--- config.mk ---
export PLATFORM = asap7
export DESIGN_NAME = dram_port_arbiter_flat
export DESIGN_NICKNAME = d
export VERILOG_FILES = /design/src/rtl/dram_port_arbiter_if.sv /design/src/rtl/dram_port_arbiter.sv /design/src/flat_wrapper.sv
export SDC_FILE = /design/constraint.sdc
export NUM_CORES = 1
export LEC_CHECK = 0
export BUFFER_PORTS_ARGS = -buffer_cell BUFx2_ASAP7_75t_R
export CAP_MARGIN = 20
export CORE_AREA = 1 1 28.2 28.4
export CORNER = BC
export DETAILED_ROUTE_END_ITERATION = 10
export DIE_AREA = 0 0 29.2 29.4
export GPL_ROUTABILITY_DRIVEN = 0
export PLACE_DENSITY_LB_ADDON = 0.3
export SYNTH_ARGS = -nofsm -noshare
export SYNTH_HDL_FRONTEND = slang
export SYNTH_SLANG_ARGS = --single-unit
--- constraint.sdc ---
# times in ps, capacitances in fF
create_clock -name i_clk -period 210 [get_ports i_clk]
set_input_delay 31.5 -clock i_clk [delete_from_list [all_inputs] [get_ports i_clk]]
set_output_delay 31.5 -clock i_clk [all_outputs]
set_load 3 [all_outputs]
--- src/rtl/dram_port_arbiter_if.sv ---
// Bundles the two requester ports and the dram_controller user port shared by the arbiter.
interface dram_port_arbiter_if #(
  parameter int unsigned ADDRW = 26,
  parameter int unsigned DATAW = 128
);
  logic             r0_read;
  logic             r0_write;
  logic [ADDRW-1:0] r0_address;
  logic [DATAW-1:0] r0_write_data;
  logic [DATAW-1:0] r0_read_data;
  logic             r0_ack;
  logic             r0_busy;

  logic             r1_read;
  logic             r1_write;
  logic [ADDRW-1:0] r1_address;
  logic [DATAW-1:0] r1_write_data;
  logic [DATAW-1:0] r1_read_data;
  logic             r1_ack;
  logic             r1_busy;

  logic             m_read;
  logic             m_write;
  logic [ADDRW-1:0] m_address;
  logic [DATAW-1:0] m_write_data;
  logic [DATAW-1:0] m_read_data;
  logic             m_ack;
  logic             m_busy;

  // Arbiter-side view
  modport slave (
    input  r0_read, r0_write, r0_address, r0_write_data,
    output r0_read_data, r0_ack, r0_busy,
    input  r1_read, r1_write, r1_address, r1_write_data,
    output r1_read_data, r1_ack, r1_busy,
    output m_read, m_write, m_address, m_write_data,
    input  m_read_data, m_ack, m_busy
  );

  // Environment-side view (requesters plus controller)
  modport master (
    output r0_read, r0_write, r0_address, r0_write_data,
    input  r0_read_data, r0_ack, r0_busy,
    output r1_read, r1_write, r1_address, r1_write_data,
    input  r1_read_data, r1_ack, r1_busy,
    input  m_read, m_write, m_address, m_write_data,
    output m_read_data, m_ack, m_busy
  );
endinterface

--- src/rtl/dram_port_arbiter.sv ---
// Round-robin arbiter sharing one dram_controller user port between two requesters,
// one transaction at a time, with a sticky watchdog for a controller that never acks.
module dram_port_arbiter #(
  parameter int unsigned ADDRW   = 26,
  parameter int unsigned DATAW   = 128,
  parameter int unsigned TIMEOUT = 65535
) (
  input  logic                i_clk,
  input  logic                i_rst_n,
  dram_port_arbiter_if.slave  bus,
  output logic [1:0]          o_grant,
  output logic                o_timeout
);

  localparam int unsigned WDW = 16;

  typedef enum logic [1:0] {IDLE, ISSUE, WAIT_ACK, RELEASE} state_e;

  state_e           state_q, state_d;
  logic             last_q, last_d;
  logic             owner_q, owner_d;
  logic             wr_q, wr_d;
  logic             rel_q, rel_d;
  logic             ack_prev_q;
  logic [ADDRW-1:0] addr_q, addr_d;
  logic [DATAW-1:0] wdata_q, wdata_d;
  logic [DATAW-1:0] rdata0_q, rdata0_d;
  logic [DATAW-1:0] rdata1_q, rdata1_d;
  logic [WDW-1:0]   wdog_q, wdog_d;
  logic             m_read_q, m_read_d;
  logic             m_write_q, m_write_d;
  logic             timeout_q, timeout_d;
  logic             busy_q, busy_d;
  logic [1:0]       grant_q, grant_d;
  logic [1:0]       ack_q, ack_d;

  logic [1:0]       req;
  logic             winner;
  logic             ack_rise;

  assign req      = {bus.r1_read | bus.r1_write, bus.r0_read | bus.r0_write};
  // On a tie the requester that did not win last time gets the port
  assign winner   = (&req) ? ~last_q : req[1];
  assign ack_rise = bus.m_ack & ~ack_prev_q;

  always_comb begin
    state_d   = state_q;
    last_d    = last_q;
    owner_d   = owner_q;
    wr_d      = wr_q;
    rel_d     = rel_q;
    addr_d    = addr_q;
    wdata_d   = wdata_q;
    rdata0_d  = rdata0_q;
    rdata1_d  = rdata1_q;
    wdog_d    = wdog_q;
    m_read_d  = m_read_q;
    m_write_d = m_write_q;
    timeout_d = timeout_q;
    grant_d   = grant_q;
    ack_d     = 2'b00;

    unique case (state_q)
      IDLE: begin
        rel_d = 1'b0;
        if (!bus.m_busy && !timeout_q && (|req)) begin
          last_d  = winner;
          owner_d = winner;
          grant_d = winner ? 2'b10 : 2'b01;
          wr_d    = winner ? bus.r1_write : bus.r0_write;
          addr_d  = winner ? bus.r1_address : bus.r0_address;
          wdata_d = winner ? bus.r1_write_data : bus.r0_write_data;
          state_d = ISSUE;
        end
      end

      ISSUE: begin
        wdog_d    = '0;
        m_write_d = wr_q;
        m_read_d  = ~wr_q;
        state_d   = WAIT_ACK;
      end

      WAIT_ACK: begin
        if (ack_rise) begin
          m_read_d  = 1'b0;
          m_write_d = 1'b0;
          if (!wr_q) begin
            if (owner_q) rdata1_d = bus.m_read_data;
            else         rdata0_d = bus.m_read_data;
          end
          ack_d   = owner_q ? 2'b10 : 2'b01;
          state_d = RELEASE;
        end else if (wdog_q == WDW'(TIMEOUT - 1)) begin
          m_read_d  = 1'b0;
          m_write_d = 1'b0;
          timeout_d = 1'b1;
          grant_d   = 2'b00;
          state_d   = IDLE;
        end else begin
          wdog_d = wdog_q + WDW'(1);
        end
      end

      RELEASE: begin
        // Owner gets one cycle to drop its level request after the ack
        rel_d = 1'b1;
        if (!bus.m_ack && (!req[owner_q] || rel_q)) begin
          grant_d = 2'b00;
          state_d = IDLE;
        end
      end

      default: state_d = IDLE;
    endcase

    busy_d = bus.m_busy | timeout_d;
  end

  always_ff @(posedge i_clk) begin
    if (!i_rst_n) begin
      state_q    <= IDLE;
      last_q     <= 1'b1;
      owner_q    <= 1'b0;
      wr_q       <= 1'b0;
      rel_q      <= 1'b0;
      ack_prev_q <= 1'b0;
      addr_q     <= '0;
      wdata_q    <= '0;
      rdata0_q   <= '0;
      rdata1_q   <= '0;
      wdog_q     <= '0;
      m_read_q   <= 1'b0;
      m_write_q  <= 1'b0;
      timeout_q  <= 1'b0;
      busy_q     <= 1'b1;
      grant_q    <= 2'b00;
      ack_q      <= 2'b00;
    end else begin
      state_q    <= state_d;
      last_q     <= last_d;
      owner_q    <= owner_d;
      wr_q       <= wr_d;
      rel_q      <= rel_d;
      ack_prev_q <= bus.m_ack;
      addr_q     <= addr_d;
      wdata_q    <= wdata_d;
      rdata0_q   <= rdata0_d;
      rdata1_q   <= rdata1_d;
      wdog_q     <= wdog_d;
      m_read_q   <= m_read_d;
      m_write_q  <= m_write_d;
      timeout_q  <= timeout_d;
      busy_q     <= busy_d;
      grant_q    <= grant_d;
      ack_q      <= ack_d;
    end
  end

  assign bus.m_read       = m_read_q;
  assign bus.m_write      = m_write_q;
  assign bus.m_address    = addr_q;
  assign bus.m_write_data = wdata_q;
  assign bus.r0_read_data = rdata0_q;
  assign bus.r1_read_data = rdata1_q;
  assign bus.r0_ack       = ack_q[0];
  assign bus.r1_ack       = ack_q[1];
  assign bus.r0_busy      = busy_q;
  assign bus.r1_busy      = busy_q;
  assign o_grant          = grant_q;
  assign o_timeout        = timeout_q;

endmodule

--- src/flat_wrapper.sv ---
// flat-port wrapper written by rule: the top's interface ports become plain ports
module dram_port_arbiter_flat 
#(
  parameter int unsigned ADDRW   = 26,
  parameter int unsigned DATAW   = 128,
  parameter int unsigned TIMEOUT = 65535
)
  (i_clk, i_rst_n, o_grant, o_timeout, bus_r0_read, bus_r0_write, bus_r0_address, bus_r0_write_data, bus_r0_read_data, bus_r0_ack, bus_r0_busy, bus_r1_read, bus_r1_write, bus_r1_address, bus_r1_write_data, bus_r1_read_data, bus_r1_ack, bus_r1_busy, bus_m_read, bus_m_write, bus_m_address, bus_m_write_data, bus_m_read_data, bus_m_ack, bus_m_busy);
  dram_port_arbiter_if #(.ADDRW(ADDRW), .DATAW(DATAW)) bus_i ();
  input  logic i_clk;
  input  logic i_rst_n;
  output logic [1:0] o_grant;
  output logic o_timeout;
  input wire logic [$bits(bus_i.r0_read)-1:0] bus_r0_read;
  input wire logic [$bits(bus_i.r0_write)-1:0] bus_r0_write;
  input wire logic [$bits(bus_i.r0_address)-1:0] bus_r0_address;
  input wire logic [$bits(bus_i.r0_write_data)-1:0] bus_r0_write_data;
  output wire logic [$bits(bus_i.r0_read_data)-1:0] bus_r0_read_data;
  output wire logic [$bits(bus_i.r0_ack)-1:0] bus_r0_ack;
  output wire logic [$bits(bus_i.r0_busy)-1:0] bus_r0_busy;
  input wire logic [$bits(bus_i.r1_read)-1:0] bus_r1_read;
  input wire logic [$bits(bus_i.r1_write)-1:0] bus_r1_write;
  input wire logic [$bits(bus_i.r1_address)-1:0] bus_r1_address;
  input wire logic [$bits(bus_i.r1_write_data)-1:0] bus_r1_write_data;
  output wire logic [$bits(bus_i.r1_read_data)-1:0] bus_r1_read_data;
  output wire logic [$bits(bus_i.r1_ack)-1:0] bus_r1_ack;
  output wire logic [$bits(bus_i.r1_busy)-1:0] bus_r1_busy;
  output wire logic [$bits(bus_i.m_read)-1:0] bus_m_read;
  output wire logic [$bits(bus_i.m_write)-1:0] bus_m_write;
  output wire logic [$bits(bus_i.m_address)-1:0] bus_m_address;
  output wire logic [$bits(bus_i.m_write_data)-1:0] bus_m_write_data;
  input wire logic [$bits(bus_i.m_read_data)-1:0] bus_m_read_data;
  input wire logic [$bits(bus_i.m_ack)-1:0] bus_m_ack;
  input wire logic [$bits(bus_i.m_busy)-1:0] bus_m_busy;
  assign bus_i.r0_read = bus_r0_read;
  assign bus_i.r0_write = bus_r0_write;
  assign bus_i.r0_address = bus_r0_address;
  assign bus_i.r0_write_data = bus_r0_write_data;
  assign bus_r0_read_data = bus_i.r0_read_data;
  assign bus_r0_ack = bus_i.r0_ack;
  assign bus_r0_busy = bus_i.r0_busy;
  assign bus_i.r1_read = bus_r1_read;
  assign bus_i.r1_write = bus_r1_write;
  assign bus_i.r1_address = bus_r1_address;
  assign bus_i.r1_write_data = bus_r1_write_data;
  assign bus_r1_read_data = bus_i.r1_read_data;
  assign bus_r1_ack = bus_i.r1_ack;
  assign bus_r1_busy = bus_i.r1_busy;
  assign bus_m_read = bus_i.m_read;
  assign bus_m_write = bus_i.m_write;
  assign bus_m_address = bus_i.m_address;
  assign bus_m_write_data = bus_i.m_write_data;
  assign bus_i.m_read_data = bus_m_read_data;
  assign bus_i.m_ack = bus_m_ack;
  assign bus_i.m_busy = bus_m_busy;
  dram_port_arbiter #(.ADDRW(ADDRW), .DATAW(DATAW), .TIMEOUT(TIMEOUT)) u_core (.i_clk(i_clk), .i_rst_n(i_rst_n), .bus(bus_i), .o_grant(o_grant), .o_timeout(o_timeout));
endmodule
==> impl_metrics.csv, run 1 <==
group,metric,value,unit
status,status,"finished with violations",
status,violations,"setup timing",
die,core,740.7,um2
power,vdd_drop_max,21.22,mV
worst_setup_path,crit_chain,"AND2x2 > AND3x4 > INVx4 > OR3x4 > BUFx6f > BUFx6f > BUFx12f > NAND2x1 > OA211x2",
synthesis,yosys.area.top_type,"DFFHQNx1",
die,die_y,29.40,um
worst_setup_path,crit_buf_inv,4,
timing,timing.fmax,4650,MHz
layout,nets,4088,
synthesis,ys_types,27,
timing,setup_viol,69,
synthesis,synth_seq_area_share,0.4551,
timing,timing.final.hold_violations,0,
worst_setup_path,worst_setup_path_end_kind,"register",
layout,fillers,3584,
clock_tree,cts_buffer_depth,3,
synthesis,synth.ff_latch_count,441,
synthesis,syn_area_per_cell,0.1237,um2
synthesis,syn_area,282.6,um2
worst_setup_path,worstSetupPathType,"reg2reg",
synthesis,synth_area_leaders,"DFFHQNx1 (46%), OA211x2 (17%), AND2x2 (10%), NAND2x1 (8.2%), INVx1 (6.6%)",
flow_run,maxCapViolations,0,
worst_setup_path,required,272,ps
clock_tree,cts_buffers,24,
worst_setup_path,path_delay_family,"simple AND/OR/NAND/NOR gates",
clock_tree,cts_tree,"built",
worst_setup_path,worstSetupStartpointType,"register",
synthesis,synth_most_common_cell,"DFFHQNx1",
timing,hold-worst-slack,2.305,ps
synthesis,synth_nets,2729,
synthesis,synthArstFlopShare,0,
place,dp_hpwl,7015,um
synthesis,netlist_top_cells_count,"DFFHQNx1 (441), INVx1 (427), OA211x2 (414)",
routing,drcViolationCount,0,
worst_setup_path,critical-path-slowest-cell,"OR3x4",
timing,relSlewSlack,0.7540,
routing,m3_length,4225,um
timing,rsz0062_at_grt,"true",
grt,grt_usage,0.1234,
grt,grt_max_degree,61,
clock_tree,cts-root-buf,"BUFx8",
routing,antenna_left,0,
timing,final-max-slew-violation-count,0,
routing,wl_per_cell,2.405,um
routing,wl,9415,um
routing,firstDrtPassIters,5,
die,die_width,29.20,um
grt,grt.overflow.total,0,
routing,vias,26178,
timing,worst_pin_slew,78.71,ps
worst_setup_path,cp_common_cell,"BUFx6f",
routing,wl_m2,3281,um
synthesis,ys_warn_count,1,
clock_tree,htree_levels,1,
place,dp_slack,-26.66,ps
die,start_util,0.3815,
routing,wl_m4,1376,um
synthesis,ys.flop_type,"DFFHQNx1",
timing,fin_crit_sh,1.024,
worst_hold_path,hold_path_class,"in2reg",
synthesis,synth_top_area_frac,0.4551,
grt,grt_pass1_wl,13740,um
layout,layout-drive-gt1-share,0.6359,
worst_setup_path,crit_path_max_fanout,5,
routing,first_iter_violations,486,
clock_tree,clkTransAtPathRegs,15,ps
synthesis,synth_cells,2285,
place,port_buffers,862,
clock_tree,clock-sinks,441,
power,power_density,27790,mW/mm2
routing,vias_per_cell,6.688,
die,num_io_pins,863,
timing,fin_ws,-5.045,ps
layout,num_antenna_cells,0,
die,die_area,858.5,um2
clock_tree,clock_latency,73,ps
die,num_rows,101,
timing,finClkSkew,7.722,ps
worst_setup_path,worst_ep_arrival_time,277,ps
layout,area_growth_syn_to_layout,44.92,%
timing,min_period,215.0,ps
grt,grt_pass1_vias,25048,
power,leakagePower,291.5,nW
worst_setup_path,slowest_delay,38,ps
==> metrics by stage <==
step	total power [mW]	setup TNS, ps	std cells	utilization	area [um2]
global placement	8.526	-4741	3362	0.4808	356.1
detailed placement	8.541	-5175	3362	0.4808	356.1
global route	11.68	-1002	3914	0.5529	409.5
floorplan	7.234	-17.74	2285	-	282.9
CTS	11.28	-8.200	3882	0.5449	403.6
finish	11.38	-138.2	3914	0.5529	409.5
==> report_power, final <==
| part | internal (mW) | switching [mW] | leakage [nW] |
|---|---|---|---|
| clock | 1.35 | 1.17 | 10.4 |
| combinational | 2.31 | 2.20 | 209 |
| sequential | 4.11 | 0.234 | 72.1 |
| total | 7.78 | 3.60 | 292 |
==> kinds of logic (layout without fill, tap and decap cells) <==
family / after synthesis / in the layout / share of synthesized area
flops: 441 / 441 / 0.4551
buf+inv: 602 / 1977 / 0.1125
simple gates: 793 / 794 / 0.2467
xor+xnor: 7 / 7 / 0.003973
compound gates: 441 / 441 / 0.1813
fa+ha+maj: 1 / 1 / 0.0004644
==> cell type report <==
class                   count  area [um2]  area share
flip-flops and latches    441       128.6      0.3140
multi-input cells        1243       123.4      0.3014
repair buffers           1507       120.4      0.2940
inverters                 427       18.74     0.04575
clock buffers              37       9.914     0.02421
well taps                 253       7.377     0.01802
clock inverters             6       1.064    0.002599
==> layout by cell type, fill, tap and decap left out, types with 25 or more instances in the layout <==
cell type,count
DFFHQNx1,441
OR3x1,164
INVx1,425
NAND2x1,254
BUFx6f,54
OA211x2,414
AND2x2,324
BUFx2,1335
BUFx12f,25
BUFx3,74
==> sequential cells by signal (all words and copies together) (netlist names) <==
register	cells
u_core.bus.m_write	1
u_core.ack_prev_q	1
u_core.last_q	1
u_core.ack_q	2
u_core.bus.m_write_data	128
u_core.bus.r0_busy	1
u_core.owner_q	1
u_core.bus.r1_read_data	128
u_core.rel_q	1
u_core.o_grant	2
u_core.wr_q	1
u_core.state_q	2
u_core.bus.m_address	26
u_core.bus.r0_read_data	128
u_core.o_timeout	1
u_core.wdog_q	16
u_core.bus.m_read	1
==> per-layer routing <==
layer / share of wire / vias up / global-route usage
M7: 0 / - / 0
M6: 0 / 0 / 0
M5: 0.056 / 4 / 0.04087
M4: 0.15 / 479 / 0.06315
M3: 0.45 / 2090 / 0.2342
M2: 0.35 / 13555 / 0.2695
M1: - / 10050 / -
==> path summary, 6_finish.rpt <==
path                          start                           to  slack, ps  depth (start not counted)
setup / recovery  u_core.ack_prev_q  u_core.bus.r1_read_data[85]         -5                          9
hold / removal              i_rst_n   u_core.bus.r0_read_data[1]          2                          2
setup reg to reg  u_core.ack_prev_q  u_core.bus.r1_read_data[85]         -5                          9
hold reg to reg   u_core.wdog_q[10]            u_core.wdog_q[11]         44                          2
==> timing repair <==
action / 4_1_cts / 5_1_grt
endpoints found under the setup margin: 233 / 211
gates resized for setup: 24 / 48
endpoints found under the hold margin: 320 / 2
pin swaps: 8 / 28
cloned: 1 / 15
hold buffers: 472 / 2
setup buffers: 4 / 16
Note: power is estimated with default switching activity, not from simulation.
==> run 2, diff against run 1 <==
SETUP_SLACK_MARGIN = 15.0   (was not set)
SKIP_LAST_GASP = 1   (was not set)
==> run 2 against run 1 <==
Net effect: the run still ends with setup timing unresolved; sequential cell count unchanged; sequential power hardly changed; critical path depth shrank 1; largest cell class unchanged; utilization is 0.82 points higher; combinational power increased by 0.9%; clock power decreased by 2%; global-route usage is 0.099 points lower; register-to-register slack about the same; final area increased by 1.5%; routed wire length fell by 1.3%; fmax about the same; first-iteration DRC count stayed put.
==> impl_metrics.csv, run 2 (same netlist as run 1, synthesis figures left out) <==
group,metric,value,unit
worst_setup_path,worstSetupStartpointType,"register",
worst_hold_path,hold_path_class,"in2reg",
layout,fillers,3416,
grt,grt_usage,0.1225,
layout,area_growth_syn_to_layout,47.08,%
routing,vias_per_cell,6.709,
timing,rsz0062_at_grt,"true",
routing,drcViolationCount,0,
status,violations,"setup timing",
clock_tree,clock-sinks,441,
worst_setup_path,crit_path_max_fanout,8,
power,leakagePower,300.6,nW
layout,num_antenna_cells,0,
worst_setup_path,r2r_cells,8,
timing,timing.fmax,4646,MHz
timing,final-max-slew-violation-count,0,
grt,grt_pass1_vias,24678,
power,power_density,27400,mW/mm2
worst_setup_path,worstSetupPathType,"reg2reg",
routing,wl_m2,3137,um
status,status,"finished with violations",
clock_tree,cts_buffers,24,
routing,wl_m4,1454,um
layout,nets,4067,
layout,final_common_cell,"BUFx2",
routing,vias,26119,
clock_tree,cts_buffer_depth,3,
worst_setup_path,cp-startpoint,"u_core.ack_prev_q",
worst_setup_path,worst_ep_arrival_time,277,ps
die,die_area,858.5,um2
timing,min_period,215.2,ps
routing,firstDrtPassIters,4,
clock_tree,htree_levels,1,
clock_tree,clkTransAtPathRegs,17,ps
grt,grt.overflow.total,0,
routing,antenna_left,0,
timing,finClkSkew,8.466,ps
worst_setup_path,rr_endpoint,"u_core.bus.r0_read_data[124]",
power,vdd_drop_max,16.01,mV
die,num_io_pins,863,
timing,worst_pin_slew,110.2,ps
clock_tree,clock_latency,74,ps
worst_setup_path,worst_setup_path_end_kind,"register",
die,die_y,29.40,um
flow_run,maxCapViolations,0,
place,placed_area,356.1,um2
clock_tree,cts_tree,"built",
worst_setup_path,r2r_setup_slack,-5,ps
timing,setup_viol,107,
clock_tree,cts-root-buf,"BUFx8",
routing,m3_length,4138,um
worst_setup_path,r2r-start,"u_core.ack_prev_q",
layout,fin_area,415.6,um2
timing,timing.final.hold_violations,0,
timing,fin_crit_sh,1.025,
grt,grt_pass1_wl,13600,um
timing,relSlewSlack,0.6558,
die,num_rows,101,
routing,wl,9292,um
grt,grt_max_degree,77,
die,start_util,0.3815,
routing,first_iter_violations,486,
place,dp_hpwl,6847,um
timing,fin_ws,-5.224,ps
layout,final_cell_mix,"BUFx2 (1312), DFFHQNx1 (441), INVx1 (424)",
worst_setup_path,required,272,ps
die,core,740.7,um2
layout,layout-drive-gt1-share,0.6511,
worst_setup_path,worstSetupEndpoint,"u_core.bus.r0_read_data[124]",
routing,wl_per_cell,2.387,um
die,die_width,29.20,um
place,dp_slack,-18.07,ps
place,port_buffers,862,
-- run 2: area by class of cell --
type | instances | area, um2 | area share
Clock buffer | 41 | 10.06 | 0.02421
Tap cell | 253 | 7.377 | 0.01775
Multi-Input combinational cell | 1242 | 127.0 | 0.3056
Sequential cell | 441 | 128.6 | 0.3094
Clock inverter | 2 | 0.6707 | 0.001614
Inverter | 427 | 18.74 | 0.04508
Timing Repair Buffer | 1487 | 123.1 | 0.2963
-- run 2: timing repair --
| item | CTS | global route |
|---|---|---|
| setup buffers | 15 | 9 |
| endpoints found under the setup margin | 392 | 421 |
| hold buffers | 440 | 7 |
| pin swaps | 29 | 39 |
| hold endpoints to repair | 309 | 9 |
| cloned | 18 | 7 |
| gates resized for setup | 108 | 63 |
-- run 2: routing by layer --
metal / GRT usage / vias up
M2: 0.2631 / 13435
M1: - / 10006
M7: 0 / -
M4: 0.06763 / 494
M5: 0.04226 / 4
M3: 0.2307 / 2180
M6: 0 / 0
-- run 2: power breakdown --
group	internal (mW)	switching, mW	leakage [nW]	total (mW)
registers	4.11	0.247	72.1	4.36
clock network	1.33	1.14	9.99	2.47
logic	2.36	2.20	219	4.56
-- run 2: metrics by stage --
| stage | TNS [ps] | utilization | power (mW) | cells | hold slack [ps] |
|---|---|---|---|---|---|
| after floorplan | -17.42 | - | 7.249 | 2285 | 34.46 |
| after global placement | -2513 | 0.4808 | 8.504 | 3355 | 45.09 |
| after detailed placement | -2964 | 0.4808 | 8.524 | 3355 | 44.99 |
| after CTS | -4.849 | 0.5528 | 11.32 | 3871 | 0.02391 |
| after global routing | -1702 | 0.5611 | 11.68 | 3893 | 0.1966 |
| final | -200.7 | 0.5611 | 11.39 | 3893 | 3.083 |
-- run 2: worst max-delay path: stages, from the launching register on --
cell      delay, ps
DFFHQNx1         36
AND2x2           17
AND3x4           20
INVx3             6
OR3x4            42
BUFx12f          22
BUFx12f          18
NAND2x2           8
OA211x2          20
-- run 2: how the worst min path moves through the flow --
stage,to,startpoint,slack [ps],cells past startpoint
after CTS,u_core.bus.r1_read_data[72],bus_m_read_data[72],0.02,4
after detailed placement,u_core.ack_q[0],u_core.owner_q,45,1
after floorplan,u_core.ack_prev_q,bus_m_ack,34,1
after global placement,u_core.ack_q[0],u_core.owner_q,45,1
after global routing,u_core.bus.r0_read_data[11],bus_m_read_data[11],0.2,4
final,u_core.bus.r0_read_data[12],bus_m_read_data[12],3,4
==> run 3, diff against run 2 <==
ABC_AREA = 1   (was not set)
CORE_AREA = 1 1 28.8 29   (was 1 1 28.2 28.4)
DIE_AREA = 0 0 29.8 30   (was 0 0 29.2 29.4)
==> run 3 against run 2 <==
Net effect: fmax grew 6.0%; final area rose by 11%; non-clock buffer count grew 639; utilization rose by 3.6 points; combinational power is 21% lower; critical path depth up 1; sequential cell count unchanged; synthesized cell count is 4.4% higher; largest cell class is now buffers; clock skew is 1.9 ps higher; register-to-register slack better by 12 ps; the flow now finishes without violations; via count increased by 18%; area after synthesis rose by 4.5%.
==> impl_metrics.csv, run 3 <==
group,metric,value,unit
timing,timing.final.hold_violations,0,
timing,rsz0062_at_grt,"true",
clock_tree,clock-sinks,441,
power,vdd_drop_max,9.602,mV
timing,finClkSkew,10.32,ps
layout,fillers,3471,
timing,worst_pin_slew,96.26,ps
place,port_buffers,862,
power,leakagePower,310.4,nW
routing,wl_m2,3428,um
layout,final_cell_mix,"BUFx2 (1981), INVx1 (443), DFFHQNx1 (440)",
synthesis,synth_simple_gate_area_share,0.1574,
status,status,"complete, no violations",
power,power_density,21480,mW/mm2
worst_setup_path,worst_setup_path_end_kind,"register",
synthesis,ys_types,25,
grt,grt_usage,0.1276,
synthesis,synth_nets,2830,
timing,relSlewSlack,0.6992,
clock_tree,cts_tree,"built",
place,dp_slack,-0.5079,ps
worst_setup_path,path_delay_family,"simple AND/OR/NAND/NOR gates",
worst_setup_path,crit_buf_inv,4,
timing,min_period,203.1,ps
die,start_util,0.3827,
routing,first_iter_violations,446,
synthesis,netlist_top_cells_count,"INVx1 (447), DFFHQNx1 (441), OA21x2 (323)",
worst_setup_path,worst_ep_arrival_time,271,ps
worst_setup_path,r2r_cells,9,
flow_run,maxCapViolations,0,
layout,area_growth_syn_to_layout,55.91,%
synthesis,synth.ff_latch_count,441,
routing,vias_per_cell,6.667,
synthesis,synth_most_common_cell,"INVx1",
place,dp_hpwl,7119,um
die,die_y,30,um
die,num_io_pins,863,
synthesis,synth_fa_ha_area_frac,0,
synthesis,synth_top_area_frac,0.4354,
worst_setup_path,crit_path_max_fanout,27,
clock_tree,cts-root-buf,"BUFx8",
worst_setup_path,crit_chain,"INVx4 > NAND2x2 > INVx4 > AND2x4 > NAND2x2 > BUFx3 > BUFx12f > NAND2x1 > OA211x2",
layout,layout-drive-gt1-share,0.6384,
clock_tree,cts_buffer_depth,3,
die,die_width,29.80,um
routing,routed.top_layer,"M7",
die,die_area,894.0,um2
synthesis,syn_area_per_cell,0.1238,um2
grt,grt.overflow.total,0,
synthesis,synthArstFlopShare,0,
worst_setup_path,critical-path-slowest-cell,"DFFHQNx1",
worst_setup_path,cp-startpoint,"u_core.state_q[1]",
synthesis,synthXorXnorAreaFrac,0.001086,
routing,wl,10900,um
grt,grt_pass1_wl,14540,um
routing,antenna_left,0,
timing,fin_ws,6.901,ps
routing,m3_length,4967,um
grt,grt_pass1_vias,26188,
timing,setup_viol,0,
die,num_rows,103,
clock_tree,htree_levels,1,
clock_tree,clock_latency,77,ps
clock_tree,cts_buffers,25,
synthesis,synth_area_leaders,"DFFHQNx1 (44%), OA21x2 (11%), OA211x2 (10%), NAND2x1 (8.9%), INVx1 (6.6%)",
die,core,771.9,um2
routing,wl_per_cell,2.358,um
layout,nets,4793,
grt,grt_max_degree,58,
worst_hold_path,whs_endpoint,"u_core.bus.r1_read_data[19]",
worst_setup_path,slowest_delay,47,ps
timing,fin_crit_sh,0.9671,
worst_hold_path,hold_path_class,"in2reg",
routing,wl_m4,1811,um
timing,timing.fmax,4924,MHz
synthesis,synth_seq_area_share,0.4354,
layout,final_common_cell,"BUFx2",
timing,final-max-slew-violation-count,0,
worst_setup_path,r2r_setup_slack,7,ps
synthesis,synth_comb_area_leader,"compound AO/OA/AOI/OAI gates",
clock_tree,clkTransAtPathRegs,16,ps
worst_hold_path,min_from,"bus_m_read_data[19]",
synthesis,synth_cells,2386,
worst_setup_path,r2r-start,"u_core.state_q[1]",
worst_setup_path,worstSetupPathType,"reg2reg",
routing,drcViolationCount,0,
synthesis,synth-compound-area-share,0.2747,
worst_setup_path,rr_endpoint,"u_core.bus.r1_read_data[55]",
synthesis,ys_warn_count,1,
routing,vias,30817,
worst_setup_path,worstSetupStartpointType,"register",
worst_hold_path,hold_path_depth,4,
synthesis,yosys.area.top_type,"DFFHQNx1",
synthesis,syn_area,295.4,um2
synthesis,ys.flop_type,"DFFHQNx1",
layout,num_antenna_cells,0,
routing,firstDrtPassIters,4,
timing,tns,0,ps
worst_setup_path,required,278,ps
run 3: how the worst max path moves through the flow:
stage / slack [ps] / cells past startpoint / to
6_report: 7 / 9 / u_core.bus.r1_read_data[55]
3_3_place_gp: 2 / 9 / u_core.bus.m_write_data[31]
3_5_place_dp: -0.5 / 9 / u_core.bus.m_write_data[16]
4_1_cts: 7 / 9 / u_core.bus.r0_read_data[10]
5_1_grt: 1 / 9 / u_core.bus.r1_read_data[111]
2_1_floorplan: 7 / 9 / u_core.wdog_q[8]
run 3: cells by family (layout without fill, tap and decap cells):
group                  after synthesis  count (layout)
buffers and inverters              644            2620
AND/OR/NAND/NOR                    523             525
XOR/XNOR                             2               2
flip-flops                         441             441
AO/OA/AOI/OAI                      776             776
run 3: cell type report:
cell class	instances	area (um2)	area share
repair buffers	2126	165.5	0.3593
clock buffers	34	9.215	0.02001
repair inverters	1	0.05832	0.0001266
well taps	258	7.523	0.01634
clock inverters	8	0.9477	0.002058
inverters	451	19.96	0.04334
flip-flops and latches	441	128.6	0.2793
multi-input cells	1303	128.7	0.2796
run 3: metrics by stage:
stage	util	cells	instance area, um2	total power [mW]	hold slack [ps]
detailed placement	0.4662	3422	359.8	6.847	37.63
floorplan	-	2386	295.9	6.040	34.46
global route	0.5966	4622	460.5	10.10	0.03478
CTS	0.5498	4178	424.4	9.583	-27.76
global placement	0.4662	3422	359.8	6.848	37.15
finish	0.5966	4622	460.5	9.890	3.127
run 3: timing repair:
action	in CTS	in global routing
cloned	9	13
hold buffers	698	420
endpoints found under the hold margin	418	207
setup buffers	7	11
gates resized for setup	41	59
setup endpoints to repair	293	348
pin swaps	5	13
run 3: routing by layer:
layer / vias up / track usage
M1: 11658 / -
M2: 15746 / 0.2615
M3: 2845 / 0.2381
M4: 540 / 0.07775
M5: 18 / 0.04994
M6: 10 / 0.006392
M7: - / 0
run 3: tightest hold or removal path: cells and delay by family:
family | cells | cell delay [ps]
buf+inv | 3 | 37
compound gates | 1 | 21
run 3: where the power goes:
| part | switching, mW | leakage (nW) | total (mW) | internal, mW |
|---|---|---|---|---|
| clock network | 1.19 | 9.68 | 2.45 | 1.26 |
| logic | 1.73 | 229 | 3.59 | 1.86 |
| registers | 0.136 | 72.1 | 3.85 | 3.72 |
| total | 3.05 | 310 | 9.89 | 6.84 |
